--- config.mk ---
export PLATFORM = asap7
export DESIGN_NAME = ab_parallel_merge_flat
export DESIGN_NICKNAME = d
export VERILOG_FILES = /design/src/rtl/ab_merge_pkg.sv /design/src/rtl/ab_parallel_merge_if.sv /design/src/rtl/ab_sat_counter.sv /design/src/rtl/ab_parallel_merge.sv /design/src/flat_wrapper.sv
export SDC_FILE = /design/constraint.sdc
export NUM_CORES = 1
export LEC_CHECK = 0
export BUFFER_PORTS_ARGS = -buffer_cell BUFx3_ASAP7_75t_R
export CORE_MARGIN = 1
export CORE_UTILIZATION = 31
export CORNER = WC
export CTS_BUF_LIST = BUFx8_ASAP7_75t_R
export CTS_CLUSTER_SIZE = 14
export DETAILED_ROUTE_END_ITERATION = 7
export PLACE_DENSITY = 0.65
export REMOVE_ABC_BUFFERS = 1
export SLEW_MARGIN = 0
export SYNTH_ARGS = -nofsm -noshare
export SYNTH_HDL_FRONTEND = slang
export SYNTH_SLANG_ARGS = --single-unit
--- constraint.sdc ---
# times in ps, capacitances in fF
create_clock -name clk -period 288 [get_ports clk]
set_input_delay 72 -clock clk [delete_from_list [all_inputs] [get_ports clk]]
set_output_delay 72 -clock clk [all_outputs]
set_load 2 [all_outputs]
--- src/rtl/ab_merge_pkg.sv ---
// Shared types and default constants for the AB parallel merge stage.
package ab_merge_pkg;

    typedef enum logic [1:0] {
        AGREE    = 2'd0,
        CONFLICT = 2'd1,
        LOCKOUT  = 2'd2
    } merge_state_t;

    localparam int AB_CONFLICT_LIMIT_DEF = 4;
    localparam int AB_HOLD_CYCLES_DEF    = 8;
    localparam int AB_STAT_W_DEF         = 16;

endpackage

--- src/rtl/ab_parallel_merge_if.sv ---
// Bundle of enforcer inputs and merged outputs for ab_parallel_merge.
interface ab_parallel_merge_if
    import ab_merge_pkg::*;
#(
    parameter int STAT_W = AB_STAT_W_DEF
);
    logic              A_ctp, B_ctp;
    logic              A_ctp_enf_a, B_ctp_enf_a;
    logic              A_ctp_enf_b, B_ctp_enf_b;
    logic              lockout_clear;
    logic              A_ctp_out, B_ctp_out;
    logic              conflict;
    logic              lockout;
    logic [1:0]        merge_state;
    logic [STAT_W-1:0] edit_cnt_a, edit_cnt_b, conflict_cnt;

    modport master (
        output A_ctp, B_ctp, A_ctp_enf_a, B_ctp_enf_a, A_ctp_enf_b, B_ctp_enf_b, lockout_clear,
        input  A_ctp_out, B_ctp_out, conflict, lockout, merge_state,
               edit_cnt_a, edit_cnt_b, conflict_cnt
    );

    modport slave (
        input  A_ctp, B_ctp, A_ctp_enf_a, B_ctp_enf_a, A_ctp_enf_b, B_ctp_enf_b, lockout_clear,
        output A_ctp_out, B_ctp_out, conflict, lockout, merge_state,
               edit_cnt_a, edit_cnt_b, conflict_cnt
    );
endinterface

--- src/rtl/ab_sat_counter.sv ---
// Saturating up-counter: increments on inc, sticks at all-ones.
module ab_sat_counter #(
    parameter int W = 16
) (
    input  logic         clk,
    input  logic         rst_n,
    input  logic         inc,
    output logic [W-1:0] count
);
    logic [W-1:0] count_q;

    always_ff @(posedge clk or negedge rst_n) begin
        if (!rst_n)                   count_q <= '0;
        else if (inc && count_q != '1) count_q <= count_q + W'(1);
    end

    assign count = count_q;
endmodule

--- src/rtl/ab_parallel_merge.sv ---
// Conservative AND-merge of two AB enforcers with conflict-run lockout.
// Define AB_MERGE_STATS_EN to build the edit/conflict statistics counters.
module ab_parallel_merge
    import ab_merge_pkg::*;
#(
    parameter int CONFLICT_LIMIT = AB_CONFLICT_LIMIT_DEF,
    parameter int HOLD_CYCLES    = AB_HOLD_CYCLES_DEF,
    parameter int STAT_W         = AB_STAT_W_DEF
) (
    input  logic                clk,
    input  logic                rst_n,
    ab_parallel_merge_if.slave  mrg_if
);
    localparam int RUN_W  = (CONFLICT_LIMIT > 1) ? $clog2(CONFLICT_LIMIT + 1) : 1;
    localparam int HOLD_W = (HOLD_CYCLES > 0) ? $clog2(HOLD_CYCLES + 1) : 1;
    localparam logic [RUN_W-1:0]  RUN_LAST = RUN_W'(CONFLICT_LIMIT - 1);
    localparam logic [HOLD_W-1:0] HOLD_MAX = HOLD_W'(HOLD_CYCLES);

    logic m_a, m_b, c;
    merge_state_t      state_q, state_d;
    logic [RUN_W-1:0]  run_cnt_q, run_cnt_d;
    logic [HOLD_W-1:0] hold_cnt_q, hold_cnt_d;
    logic              a_out_q, a_out_d, b_out_q, b_out_d, conf_q;

    assign m_a = mrg_if.A_ctp_enf_a & mrg_if.A_ctp_enf_b;
    assign m_b = mrg_if.B_ctp_enf_a & mrg_if.B_ctp_enf_b;
    assign c   = (mrg_if.A_ctp_enf_a ^ mrg_if.A_ctp_enf_b) |
                 (mrg_if.B_ctp_enf_a ^ mrg_if.B_ctp_enf_b);

    always_comb begin
        state_d    = state_q;
        run_cnt_d  = run_cnt_q;
        hold_cnt_d = '0;
        case (state_q)
            AGREE: begin
                run_cnt_d = '0;
                if (c) begin
                    run_cnt_d = RUN_W'(1);
                    state_d   = (CONFLICT_LIMIT == 1) ? LOCKOUT : CONFLICT;
                end
            end
            CONFLICT: begin
                if (!c) begin
                    state_d   = AGREE;
                    run_cnt_d = '0;
                end else if (run_cnt_q == RUN_LAST) begin
                    state_d   = LOCKOUT;
                    run_cnt_d = '0;
                end else begin
                    run_cnt_d = run_cnt_q + RUN_W'(1);
                end
            end
            LOCKOUT: begin
                run_cnt_d = '0;
                // A clear that arrives early or alongside a conflict is dropped, not remembered.
                if (mrg_if.lockout_clear && !c && hold_cnt_q == HOLD_MAX)
                    state_d = AGREE;
                else
                    hold_cnt_d = (hold_cnt_q == HOLD_MAX) ? hold_cnt_q : hold_cnt_q + HOLD_W'(1);
            end
            default: begin
                state_d   = LOCKOUT;
                run_cnt_d = '0;
            end
        endcase
        a_out_d = (state_d == LOCKOUT) ? 1'b0 : m_a;
        b_out_d = (state_d == LOCKOUT) ? 1'b0 : m_b;
    end

    always_ff @(posedge clk or negedge rst_n) begin
        if (!rst_n) begin
            state_q    <= AGREE;
            run_cnt_q  <= '0;
            hold_cnt_q <= '0;
            a_out_q    <= 1'b0;
            b_out_q    <= 1'b0;
            conf_q     <= 1'b0;
        end else begin
            state_q    <= state_d;
            run_cnt_q  <= run_cnt_d;
            hold_cnt_q <= hold_cnt_d;
            a_out_q    <= a_out_d;
            b_out_q    <= b_out_d;
            conf_q     <= c;
        end
    end

    assign mrg_if.A_ctp_out   = a_out_q;
    assign mrg_if.B_ctp_out   = b_out_q;
    assign mrg_if.conflict    = conf_q;
    assign mrg_if.lockout     = (state_q == LOCKOUT);
    assign mrg_if.merge_state = state_q;

`ifdef AB_MERGE_STATS_EN
    logic edit_a, edit_b;
    // An edit is any difference between the raw pair and that policy's enforced pair.
    assign edit_a = (mrg_if.A_ctp != mrg_if.A_ctp_enf_a) | (mrg_if.B_ctp != mrg_if.B_ctp_enf_a);
    assign edit_b = (mrg_if.A_ctp != mrg_if.A_ctp_enf_b) | (mrg_if.B_ctp != mrg_if.B_ctp_enf_b);

    ab_sat_counter #(.W(STAT_W)) u_edit_a (
        .clk(clk), .rst_n(rst_n), .inc(edit_a), .count(mrg_if.edit_cnt_a));
    ab_sat_counter #(.W(STAT_W)) u_edit_b (
        .clk(clk), .rst_n(rst_n), .inc(edit_b), .count(mrg_if.edit_cnt_b));
    ab_sat_counter #(.W(STAT_W)) u_conf (
        .clk(clk), .rst_n(rst_n), .inc(c), .count(mrg_if.conflict_cnt));
`else
    logic unused_raw;
    assign unused_raw          = mrg_if.A_ctp ^ mrg_if.B_ctp;
    assign mrg_if.edit_cnt_a   = '0;
    assign mrg_if.edit_cnt_b   = '0;
    assign mrg_if.conflict_cnt = '0;
`endif
endmodule

--- src/flat_wrapper.sv ---
// flat-port wrapper written by rule: the top's interface ports become plain ports
module ab_parallel_merge_flat import ab_merge_pkg::*;
#(
    parameter int CONFLICT_LIMIT = AB_CONFLICT_LIMIT_DEF,
    parameter int HOLD_CYCLES    = AB_HOLD_CYCLES_DEF,
    parameter int STAT_W         = AB_STAT_W_DEF
)
  (clk, rst_n, mrg_if_A_ctp, mrg_if_B_ctp, mrg_if_A_ctp_enf_a, mrg_if_B_ctp_enf_a, mrg_if_A_ctp_enf_b, mrg_if_B_ctp_enf_b, mrg_if_lockout_clear, mrg_if_A_ctp_out, mrg_if_B_ctp_out, mrg_if_conflict, mrg_if_lockout, mrg_if_merge_state, mrg_if_edit_cnt_a, mrg_if_edit_cnt_b, mrg_if_conflict_cnt);
  ab_parallel_merge_if #(.STAT_W(STAT_W)) mrg_if_i ();
  input  logic clk;
  input  logic rst_n;
  input wire logic [$bits(mrg_if_i.A_ctp)-1:0] mrg_if_A_ctp;
  input wire logic [$bits(mrg_if_i.B_ctp)-1:0] mrg_if_B_ctp;
  input wire logic [$bits(mrg_if_i.A_ctp_enf_a)-1:0] mrg_if_A_ctp_enf_a;
  input wire logic [$bits(mrg_if_i.B_ctp_enf_a)-1:0] mrg_if_B_ctp_enf_a;
  input wire logic [$bits(mrg_if_i.A_ctp_enf_b)-1:0] mrg_if_A_ctp_enf_b;
  input wire logic [$bits(mrg_if_i.B_ctp_enf_b)-1:0] mrg_if_B_ctp_enf_b;
  input wire logic [$bits(mrg_if_i.lockout_clear)-1:0] mrg_if_lockout_clear;
  output wire logic [$bits(mrg_if_i.A_ctp_out)-1:0] mrg_if_A_ctp_out;
  output wire logic [$bits(mrg_if_i.B_ctp_out)-1:0] mrg_if_B_ctp_out;
  output wire logic [$bits(mrg_if_i.conflict)-1:0] mrg_if_conflict;
  output wire logic [$bits(mrg_if_i.lockout)-1:0] mrg_if_lockout;
  output wire logic [$bits(mrg_if_i.merge_state)-1:0] mrg_if_merge_state;
  output wire logic [$bits(mrg_if_i.edit_cnt_a)-1:0] mrg_if_edit_cnt_a;
  output wire logic [$bits(mrg_if_i.edit_cnt_b)-1:0] mrg_if_edit_cnt_b;
  output wire logic [$bits(mrg_if_i.conflict_cnt)-1:0] mrg_if_conflict_cnt;
  assign mrg_if_i.A_ctp = mrg_if_A_ctp;
  assign mrg_if_i.B_ctp = mrg_if_B_ctp;
  assign mrg_if_i.A_ctp_enf_a = mrg_if_A_ctp_enf_a;
  assign mrg_if_i.B_ctp_enf_a = mrg_if_B_ctp_enf_a;
  assign mrg_if_i.A_ctp_enf_b = mrg_if_A_ctp_enf_b;
  assign mrg_if_i.B_ctp_enf_b = mrg_if_B_ctp_enf_b;
  assign mrg_if_i.lockout_clear = mrg_if_lockout_clear;
  assign mrg_if_A_ctp_out = mrg_if_i.A_ctp_out;
  assign mrg_if_B_ctp_out = mrg_if_i.B_ctp_out;
  assign mrg_if_conflict = mrg_if_i.conflict;
  assign mrg_if_lockout = mrg_if_i.lockout;
  assign mrg_if_merge_state = mrg_if_i.merge_state;
  assign mrg_if_edit_cnt_a = mrg_if_i.edit_cnt_a;
  assign mrg_if_edit_cnt_b = mrg_if_i.edit_cnt_b;
  assign mrg_if_conflict_cnt = mrg_if_i.conflict_cnt;
  ab_parallel_merge #(.CONFLICT_LIMIT(CONFLICT_LIMIT), .HOLD_CYCLES(HOLD_CYCLES), .STAT_W(STAT_W)) u_core (.clk(clk), .rst_n(rst_n), .mrg_if(mrg_if_i));
endmodule
# Word-level counts from Yosys, hierarchy flattened
# Cells that the tools add are included.
# op_classes
shifts	0
div	0
addsub	2
n_eq_ne	6
multipliers	0
reduce_logical	4
n_bitwise	5
mux	14
magnitude_cmp	0
# ops
operator	count
4-bit two-way mux	3
2-bit two-way mux	4
3-bit two-way mux	2
2-bit one-hot mux with 3 select lines	1
3-bit one-hot mux with 2 select lines	1
4-bit by 1-bit adder with 4-bit output, second input constant	1
2-bit == test, second input constant	2
4-bit == test, second input constant	1
3-bit by 1-bit adder with 3-bit output, second input constant	1
3-bit by 2-bit == test with 1-bit output, second input constant	1
1-bit two-way mux	3
3-bit inequality test, second input constant	1
1-bit bitwise AND	2
2-bit by 1-bit == test with 1-bit output, second input constant	1
1-bit logical AND	2
2-bit zero test	1
1-bit XOR	2
1-bit zero test	1
1-bit bitwise OR	1
# word_totals
output_inout_bits	54
romBits	0
reg_bits	12
latch_bits	0
ram_bits	0
mem_count	0

# Logic depth before layout (Yosys ltp)
# Gate-level depths: netlist of run 1.
# logic_depth
word_depth	9
mapped_depth	5
mapped_depth_nobuf	4

# Least setup slack after synthesis of run 1
# Ideal clock, no wire load.
# synth_path
path_kind	register to register
start	reg u_core.hold_cnt_q[1]
end	reg u_core.b_out_q (netlist: u_core.mrg_if.B_ctp_out)
period_less_slack_ps	325.2
stages_incl_launch_ff	5
t_arrival_ps	292.7
path_slack_ps	-37.2
required_ps	255.6
path_cell_list	DFFASRHQNx1 AND5x2 AND3x1 OA211x2 BUFx6f
# synth_via
elab_chain_len	6
# synth_lines
element	line	source
start: declaration	ab_parallel_merge.sv:22	logic [HOLD_W-1:0] hold_cnt_q, hold_cnt_d;
start signal: assignment	ab_parallel_merge.sv:81	hold_cnt_q <= hold_cnt_d;
4-bit == test	ab_parallel_merge.sv:56	if (mrg_if.lockout_clear && !c && hold_cnt_q == HOLD_MAX)
1-bit logical AND	ab_parallel_merge.sv:56	
2-bit two-way mux	ab_parallel_merge.sv:56	
2-bit one-hot mux with 3 select lines	ab_parallel_merge.sv:34	case (state_q)
2-bit == test	ab_parallel_merge.sv:67	b_out_d = (state_d == LOCKOUT) ? 1'b0 : m_b;
1-bit two-way mux	ab_parallel_merge.sv:67	
via u_core.b_out_d	ab_parallel_merge.sv:23	logic a_out_q, a_out_d, b_out_q, b_out_d, conf_q;
end signal: assignment	ab_parallel_merge.sv:83	b_out_q <= b_out_d;
end: declaration	ab_parallel_merge.sv:23	
# The timed path passes the listed nets, and every way through them passes these cells.
# A chain may end at the register's enable or synchronous reset.

# Worst setup path after layout of run 1
# layout_path
start	reg u_core.state_q[0] (netlist: u_core.mrg_if.merge_state[0])
end	out mrg_if_lockout
# layout_via
elab_chain_len	1
# layout_lines
element	line	source
start: declaration	ab_parallel_merge.sv:20	merge_state_t state_q, state_d;
start signal: assignment	ab_parallel_merge.sv:79	state_q <= state_d;
2-bit == test	ab_parallel_merge.sv:91	assign mrg_if.lockout = (state_q == LOCKOUT);
end: declaration	flat_wrapper.sv:22	output wire logic [$bits(mrg_if_i.lockout)-1:0] mrg_if_lockout;
# Every way passes these cells.

==> results of run 1 <==
-- report_power, final --
group / internal (uW) / switching (uW)
Sequential: 39.2 / 5.39
Combinational: 37.6 / 32.1
Clock: 36.6 / 12.9
Total: 113 / 50.4
-- area by class of cell --
class,instances,area [um2]
Multi-Input combinational cell,27,3.368
Timing Repair Buffer,28,2.566
Sequential cell,12,4.549
Fill cell,209,21.35
Tap cell,44,1.283
Tie cell,60,2.624
Clock buffer,4,0.6998
Inverter,9,0.4520
-- cell usage in the layout (no fill, tap or decap) --
cell type    count
AND2x4           2
OA21x2           4
OA211x2          4
XOR2x2           2
AND3x4           1
TIELOx1         48
AND4x1           2
BUFx6f           5
AND3x1           3
INVx1            5
OR4x1            1
BUFx2           12
DFFASRHQNx1     12
OR3x1            1
TIEHIx1         12
BUFx8            4
XNOR2x1          2
INVx2            4
AND5x2           1
OAI21x1          1
BUFx3           11
NAND2x1          1
NOR2x1           2
-- per-stage QoR --
step / total power (uW) / setup WS, ps / std cells / area [um2] / hold slack, ps
floorplan: 80.39 / -13.85 / 108 / 10.80 / 43.75
finish: 163.9 / -36.13 / 184 / 15.54 / 9.819
CTS: 157.8 / -32.03 / 181 / 15.12 / 9.994
detailed placement: 99.88 / -10.85 / 174 / 13.88 / 74.47
global route: 169.8 / -40.74 / 184 / 15.54 / 10.13
global placement: 98.78 / -5.873 / 174 / 13.88 / 74.34
-- state kept, by name, indices dropped and copies added (netlist names) --
| signal | flops |
|---|---|
| u_core.run_cnt_q | 3 |
| u_core.mrg_if.conflict | 1 |
| u_core.mrg_if.B_ctp_out | 1 |
| u_core.mrg_if.merge_state | 2 |
| u_core.mrg_if.A_ctp_out | 1 |
| u_core.hold_cnt_q | 4 |
-- critical path: stages, from the launching register on --
cell and delay (ps):
DFFASRHQNx1 94, BUFx3 41, AND2x4 30, BUFx6f 26
-- worst max-delay path by stage --
stage / to / slack [ps] / cells after the start / startpoint
final: mrg_if_lockout / -36 / 3 / u_core.mrg_if.merge_state[0]
after global routing: mrg_if_lockout / -41 / 3 / u_core.mrg_if.merge_state[0]
after CTS: mrg_if_merge_state[0] / -32 / 3 / u_core.mrg_if.merge_state[0]
after detailed placement: u_core.mrg_if.B_ctp_out / -11 / 4 / u_core.hold_cnt_q[3]
after global placement: u_core.mrg_if.B_ctp_out / -6 / 4 / u_core.hold_cnt_q[3]
after floorplan: u_core.mrg_if.B_ctp_out / -14 / 3 / u_core.hold_cnt_q[1]
-- what timing repair did --
item | in CTS | in global routing
gates resized for setup | 7 | 4
setup buffers | 3 | 3
endpoints found under the setup margin | 5 | 7
hold buffers | 0 | 0
pin swaps | 4 | 3
-- metal layers --
layer	vias to the layer above	GRT usage, %	part of all wire (%)
M3	65	6.869	43
M4	34	3.378	16
M5	0	2.899	10
M6	0	0	0
M1	281	-	-
M7	-	0	0
M2	384	6.167	29
-- logic make-up (layout without fill, tap and decap cells) --
family	Yosys count	in the layout	share of synthesized area, %
other	2	60	0.7203
XOR/XNOR	4	4	5.522
AO/OA/AOI/OAI	9	9	8.163
AND/OR/NAND/NOR	14	14	12.61
buffers and inverters	61	41	35.53
flip-flops	12	12	37.45
==> flow_summary.json, run 1 <==
{
  "drive_gt1_share_pct": 35.71,
  "synthCells": 102,
  "final_nets": 150,
  "grt_pass1_vias": 794,
  "cts_buffer_depth": 2,
  "num_rows": 22,
  "synth_cell_types": 22,
  "rr_worst_depth": 4,
  "dpl.hpwl_um": 179.6,
  "cts_buffers": 3,
  "clk_latency_ps": 60,
  "async_flop_share_pct": 100.0,
  "status": "finished with violations",
  "worst_ep_arrival_time_ps": 252,
  "drt_wl_total_um": 214,
  "startpoint_type": "flop",
  "cp_max_fo": 3,
  "syn-cell-area_um2": 12.15,
  "grt_max_degree": 13,
  "yosysTopAreaCell": "DFFASRHQNx1",
  "wl_m4_um": 35,
  "hold_viol": 0,
  "setup_viol": 6,
  "grt_usage_pct": 3.848,
  "avgViaCountPerCell": 4.152,
  "min_period_over_period_pct": 112.5,
  "p_leak_uw": 0.1445,
  "synth.most_common_cell": "BUFx2",
  "die_h_um": 8.259,
  "htree_num_levels": 1,
  "r2r-end": "u_core.mrg_if.B_ctp_out",
  "critical_path_class": "reg2out",
  "coreArea_um2": 36.89,
  "cts_sinks": 12,
  "rrSetupSlack_ps": -10,
  "portBuffers": 12,
  "ir_drop_uv": 2679,
  "io_pins": 63,
  "overflow": 0,
  "min_period_ps": 324.1,
  "wl_m2_um": 63,
  "drt_iter0_markers": 20,
  "wl_per_cell_um": 1.163,
  "timing.rr.start": "u_core.mrg_if.merge_state[0]",
  "antenna_left": 0,
  "fin_ws_ps": -36.13,
  "ys.flop_type": "DFFASRHQNx1",
  "endpoint_kind": "primary output",
  "hp-class": "in2async",
  "fp.dieArea_um2": 68.21,
  "synth_warnings": 1,
  "gp_congestion": 0.5203,
  "tightest_slew_ps": 64.39,
  "route.detailed.drc": 0,
  "maxCapViolCount": 0,
  "fin_setup_tns_ps": -92.89,
  "drt_first_pass_iters": 2,
  "synthTopCellsByArea": "DFFASRHQNx1 (37%), BUFx2 (30%), OA211x2 (3.8%), OA21x2 (3.4%), AND3x1 (2.9%)",
  "dieWidth_um": 8.259,
  "rsz0062_at_grt": "yes",
  "post-route-util_pct": 42.13,
  "relSlewSlack_pct": 79.88,
  "grt_pass1_wl_um": 328,
  "syn_area_per_cell_um2": 0.1191,
  "cts.reportedPaths.clkPinSlew_ps": 17,
  "cts_tree": "built",
  "synth.top_cell.area_share_pct": 37.45,
  "diodes": 0,
  "vias": 764,
  "maxClockFrequency_ghz": 3.085,
  "ys_seq_area_share_pct": 37.45,
  "violations": "negative setup slack",
  "cts_root_buf": "BUFx8",
  "power-per-cell-area_mw_per_mm2": 10550,
  "initial_core_util_pct": 32.92,
  "synth-seq-cells": 12,
  "synth_common_cells": "BUFx2 (50), DFFASRHQNx1 (12), INVx1 (6)",
  "slew_violations": 0,
  "finClkSkew_ps": 1.584,
  "syn_to_final_growth_pct": 27.97,
  "wl_m3_um": 93,
  "cp_data_required_time_ps": 216
}
Note: power is estimated with default switching activity, not from simulation.
==> run 2: changes to the inputs <==
- PLACE_DENSITY: 0.65 -> 0.63
- clock period: 288 -> 380 ps (I/O delays scaled with it)
==> run 2 against run 1 <==
Against the previous run: the flow now finishes without violations; worst hold slack improved by 23 ps; global-route usage decreased by 0.36 points; register-to-register slack improved by 77 ps; non-clock buffer count decreased by 14; critical endpoint unchanged; largest cell class unchanged.
==> flow_summary.json, run 2 (synthesis gave the netlist of run 1 again) <==
{
  "grt_max_degree": 13,
  "relSlewSlack_pct": 72.94,
  "startpoint_type": "flop",
  "power_frac_comb_pct": 30.6,
  "drive_gt1_share_pct": 26.98,
  "maxCapViolCount": 0,
  "worst_ep_arrival_time_ps": 264,
  "slew_violations": 0,
  "cts_buffers": 3,
  "rr_worst_depth": 3,
  "hold_viol": 0,
  "gp_congestion": 0.5331,
  "rsz0062_at_grt": "no",
  "die_h_um": 8.259,
  "drt_first_pass_iters": 1,
  "rrSetupSlack_ps": 67,
  "coreArea_um2": 36.89,
  "p_sw_uw": 33.81,
  "cts_sinks": 12,
  "cts_buffer_depth": 2,
  "io_pins": 63,
  "cp_max_fo": 4,
  "critPathCapture": "mrg_if_lockout",
  "grt_usage_pct": 3.493,
  "timing.critical_path.cells": "INVx2 > AND2x2 > BUFx3",
  "min_period_ps": 358.8,
  "cts_tree": "built",
  "regMostFlops": "u_core.hold_cnt_q",
  "route.detailed.drc": 0,
  "vias": 696,
  "num_rows": 22,
  "ir_drop_uv": 2032,
  "cp.depth": 3,
  "fin_setup_tns_ps": 0,
  "critPathLaunch": "u_core.mrg_if.merge_state[1]",
  "wl_per_cell_um": 1.124,
  "finClkSkew_ps": 1.477,
  "drt_wl_total_um": 191,
  "dieWidth_um": 8.259,
  "layout_commonest_cell": "TIELOx1",
  "cp_data_required_time_ps": 285,
  "overflow": 0,
  "endpoint_kind": "primary output",
  "syn_to_final_growth_pct": 15.13,
  "multi_input_area_um2": 3.193,
  "swShare_pct": 31.38,
  "clockPowerShare_pct": 34.9,
  "timing.rr.start": "u_core.hold_cnt_q[1]",
  "r2r-end": "u_core.mrg_if.B_ctp_out",
  "initial_core_util_pct": 32.92,
  "cts.reportedPaths.clkPinSlew_ps": 17,
  "setup_viol": 0,
  "nFillCells": 197,
  "critPathTopFamily": "flip-flops",
  "p_int_uw": 73.81,
  "power-per-cell-area_mw_per_mm2": 7705,
  "max_stage_delay_ps": 109,
  "layout_common_cells": "TIELOx1 (48), BUFx3 (12), DFFASRHQNx1 (12), TIEHIx1 (12), INVx1 (6)",
  "cts_root_buf": "BUFx8",
  "min_period_over_period_pct": 94.42,
  "p_leak_uw": 0.1125,
  "portBuffers": 12,
  "fp.dieArea_um2": 68.21,
  "avgViaCountPerCell": 4.094,
  "grt_pass1_vias": 704,
  "fin_ws_ps": 21.19,
  "maxClockFrequency_ghz": 2.787,
  "seqPwrFrac_pct": 34.5,
  "drt_iter0_markers": 0,
  "final_nets": 136,
  "grt_pass1_wl_um": 298,
  "path_buf_inv": 2,
  "diodes": 0,
  "clk_latency_ps": 60,
  "seq_area_um2": 4.549,
  "antenna_left": 0,
  "place_ws_ps": 64.14,
  "tightest_slew_ps": 86.59,
  "largest_reg_flops": 4,
  "htree_num_levels": 1,
  "cpMaxStageDelayCell": "DFFASRHQNx1",
  "hp-class": "in2async",
  "dpl.hpwl_um": 166.3,
  "status": "completed",
  "hold_buffers": 0,
  "critical_path_class": "reg2out"
}
==> run 2: worst min-delay path by stage <==
stage / from / end / slack (ps) / cells past startpoint
detailed placement: rst_n / u_core.mrg_if.conflict / 97 / 1
global route: rst_n / u_core.run_cnt_q[0] / 33 / 1
CTS: rst_n / u_core.mrg_if.conflict / 33 / 1
global placement: rst_n / u_core.mrg_if.conflict / 97 / 1
finish: rst_n / u_core.mrg_if.conflict / 32 / 1
floorplan: rst_n / u_core.hold_cnt_q[0] / 67 / 0
==> run 2: worst reg2reg max path: cells and delay by family, from the launching register on <==
kind	cells	stage delay (ps)
DFF	1	114
and+or+nand+nor	2	124
AOI/OAI and AO/OA	1	45
==> run 2: final cells by class <==
class	instances	share of cell area (%)
inverters	9	3.128
well taps	44	9.176
tie cells	60	18.77
flip-flops and latches	12	32.53
clock buffers	4	5.005
repair buffers	14	8.551
multi-input cells	27	22.84
==> run 2: timing repair <==
item,in CTS,in global routing
gates resized for setup,0,0
endpoints found under the setup margin,0,1
setup buffers,0,2
hold endpoints to repair,0,0
==> run 2: metal layers <==
layer  global-route usage (%)  wire length, um  up-vias
M7                          0                0        -
M6                          0                0        0
M5                      2.191               13        0
M4                      3.931               46       27
M3                      5.969               75       80
M2                      5.509               55      334
M1                          -                -      255
==> run 2: power groups by stage <==
stage | Combinational (uW) | Sequential [uW] | Clock, uW
floorplan | 24.0 | 37.0 | 0
global placement | 30.8 | 37.7 | 0
detailed placement | 30.9 | 38.1 | 0
CTS | 31.1 | 37.6 | 38.2
global route | 34.9 | 37.8 | 39.0
finish | 32.9 | 37.2 | 37.6
==> run 2: stage by stage <==
stage | utilization [%] | power, uW | cell area (um2) | std cells | hold slack, ps
after CTS | 37.51 | 106.9 | 13.84 | 168 | 32.79
after global placement | 35.61 | 68.52 | 13.14 | 164 | 96.82
after floorplan | - | 60.95 | 10.80 | 108 | 66.75
final | 37.91 | 107.7 | 13.98 | 170 | 32.39
after global routing | 37.91 | 111.7 | 13.98 | 170 | 33.00
after detailed placement | 35.61 | 68.99 | 13.14 | 164 | 97.39
==> run 3: changes to the inputs <==
- REMOVE_ABC_BUFFERS: 1 -> default
==> run 3 against run 2 <==
Against the previous run: first-iteration DRC count is 17 higher; fmax down 3.0%; worst setup slack worse by 11 ps; sequential share of layout area rose by 0.59 points; cell area is 1.8% lower; power down 7.0%; clock skew shrank 0.12 ps; critical endpoint unchanged.
==> flow_summary.json, run 3 (synthesis gave the netlist of run 1 again) <==
{
  "dpl.hpwl_um": 170.9,
  "cts_tree": "built",
  "grt_usage_pct": 3.630,
  "clockPowerShare_pct": 30.3,
  "p_int_uw": 66.46,
  "cpMaxStageDelayCell": "DFFASRHQNx1",
  "min_period_over_period_pct": 97.32,
  "slew_violations": 0,
  "power_uw": 100.2,
  "min_period_ps": 369.8,
  "largest_reg_flops": 4,
  "gp_congestion": 0.4820,
  "grt_max_degree": 13,
  "cts_buffers": 3,
  "maxClockFrequency_ghz": 2.704,
  "fin_setup_tns_ps": 0,
  "diodes": 0,
  "setup_viol": 0,
  "path_buf_inv": 2,
  "ir_drop_uv": 1745,
  "p_sw_uw": 33.62,
  "layout.cells.non_filler": 168,
  "avgViaCountPerCell": 4.202,
  "antenna_left": 0,
  "relSlewSlack_pct": 72.16,
  "maxCapViolCount": 0,
  "power-per-cell-area_mw_per_mm2": 7295,
  "hp-class": "in2async",
  "cts_root_buf": "BUFx8",
  "startpoint_type": "flop",
  "overflow": 0,
  "vias": 706,
  "p_leak_uw": 0.1080,
  "io_pins": 63,
  "dieWidth_um": 8.259,
  "htree_num_levels": 1,
  "dp_cells": 164,
  "endpoint_kind": "primary output",
  "coreArea_um2": 36.89,
  "layout_commonest_cell": "TIELOx1",
  "wl_per_cell_um": 1.179,
  "tightest_slew_ps": 89.08,
  "critical_path_class": "reg2out",
  "num_rows": 22,
  "cp_max_fo": 5,
  "finClkSkew_ps": 1.357,
  "grt_pass1_wl_um": 305,
  "fin_ws_ps": 10.18,
  "drt_iter0_markers": 17,
  "fp.dieArea_um2": 68.21,
  "clk_latency_ps": 60,
  "swShare_pct": 33.56,
  "critPathTopFamily": "flip-flops",
  "syn_to_final_growth_pct": 13.09,
  "worst_ep_arrival_time_ps": 275,
  "drt_first_pass_iters": 2,
  "die_h_um": 8.259,
  "drive_gt1_share_pct": 25.81,
  "status": "completed",
  "seqPwrFrac_pct": 37.6,
  "cts_buffer_depth": 2,
  "max_stage_delay_ps": 116,
  "cp_data_required_time_ps": 285,
  "grt_pass1_vias": 752,
  "portBuffers": 12,
  "layout_common_cells": "TIELOx1 (48), BUFx3 (12), DFFASRHQNx1 (12), TIEHIx1 (12), INVx1 (6)",
  "timing.critical_path.cells": "INVx2 > AND2x2 > BUFx3",
  "final_nets": 135,
  "regMostFlops": "u_core.hold_cnt_q",
  "route.detailed.drc": 0,
  "cts.reportedPaths.clkPinSlew_ps": 17,
  "rsz0062_at_grt": "no",
  "cts_sinks": 12,
  "hold_viol": 0,
  "initial_core_util_pct": 32.92,
  "power_frac_comb_pct": 32.1,
  "place_ws_ps": 63.89,
  "drt_wl_total_um": 198
}
## run 3: cell count changes in the layout (fill, tap and decap cells not counted)
cell / delta
BUFx2: -1
BUFx8: -1
## run 3: cell type report
| type | instances | area (um2) |
|---|---|---|
| clock buffers | 3 | 0.5249 |
| fillers | 193 | 23.15 |
| inverters | 9 | 0.4374 |
| multi-input cells | 27 | 3.193 |
| flip-flops and latches | 12 | 4.549 |
| well taps | 44 | 1.283 |
| tie cells | 60 | 2.624 |
| repair buffers | 13 | 1.123 |
## run 3: metal layers
| layer | wire, um | up-vias | share of wire, % | track usage [%] |
|---|---|---|---|---|
| M1 | - | 251 | - | - |
| M2 | 54 | 348 | 27 | 5.485 |
| M3 | 82 | 78 | 41 | 6.395 |
| M4 | 39 | 29 | 20 | 3.501 |
| M5 | 21 | 0 | 11 | 2.899 |
| M6 | 0 | 0 | 0 | 0 |
| M7 | 0 | - | 0 | 0 |
## run 3: timing repair
action	in CTS	in global routing
setup buffers	0	1
hold buffers	0	0
gates resized for setup	0	0
setup endpoints to repair	0	1
## run 3: power groups by stage
| stage | Sequential [uW] | Combinational [uW] | Clock, uW |
|---|---|---|---|
| 2_1_floorplan | 37.0 | 33.0 | 0 |
| 3_3_place_gp | 37.9 | 30.7 | 0 |
| 3_5_place_dp | 38.1 | 31.1 | 0 |
| 4_1_cts | 37.8 | 31.1 | 30.6 |
| 5_1_grt | 38.2 | 34.1 | 31.7 |
| 6_report | 37.7 | 32.1 | 30.4 |
## run 3: final timing paths
path | from | endpoint | slack, ps | depth (start not counted)
worst min register to register | u_core.mrg_if.merge_state[0] | u_core.hold_cnt_q[1] | 121 | 1
max in group asynchronous | rst_n | u_core.hold_cnt_q[1] | 331 | 1
worst min-delay path | rst_n | u_core.mrg_if.conflict | 33 | 1
min in group clk | mrg_if_A_ctp_enf_b | u_core.mrg_if.A_ctp_out | 85 | 3
worst max-delay path | u_core.mrg_if.merge_state[1] | mrg_if_lockout | 10 | 3
worst max register to register | u_core.hold_cnt_q[1] | u_core.mrg_if.B_ctp_out | 67 | 3
## run 3: through the flow
step                util [%]  hold slack [ps]  area, um2
CTS                    37.04            33.54      13.66
global placement       35.61            96.96      13.14
finish                 37.23            32.73      13.73
floorplan                  -            66.75      14.68
detailed placement     35.61            97.51      13.14
global route           37.23            33.06      13.73
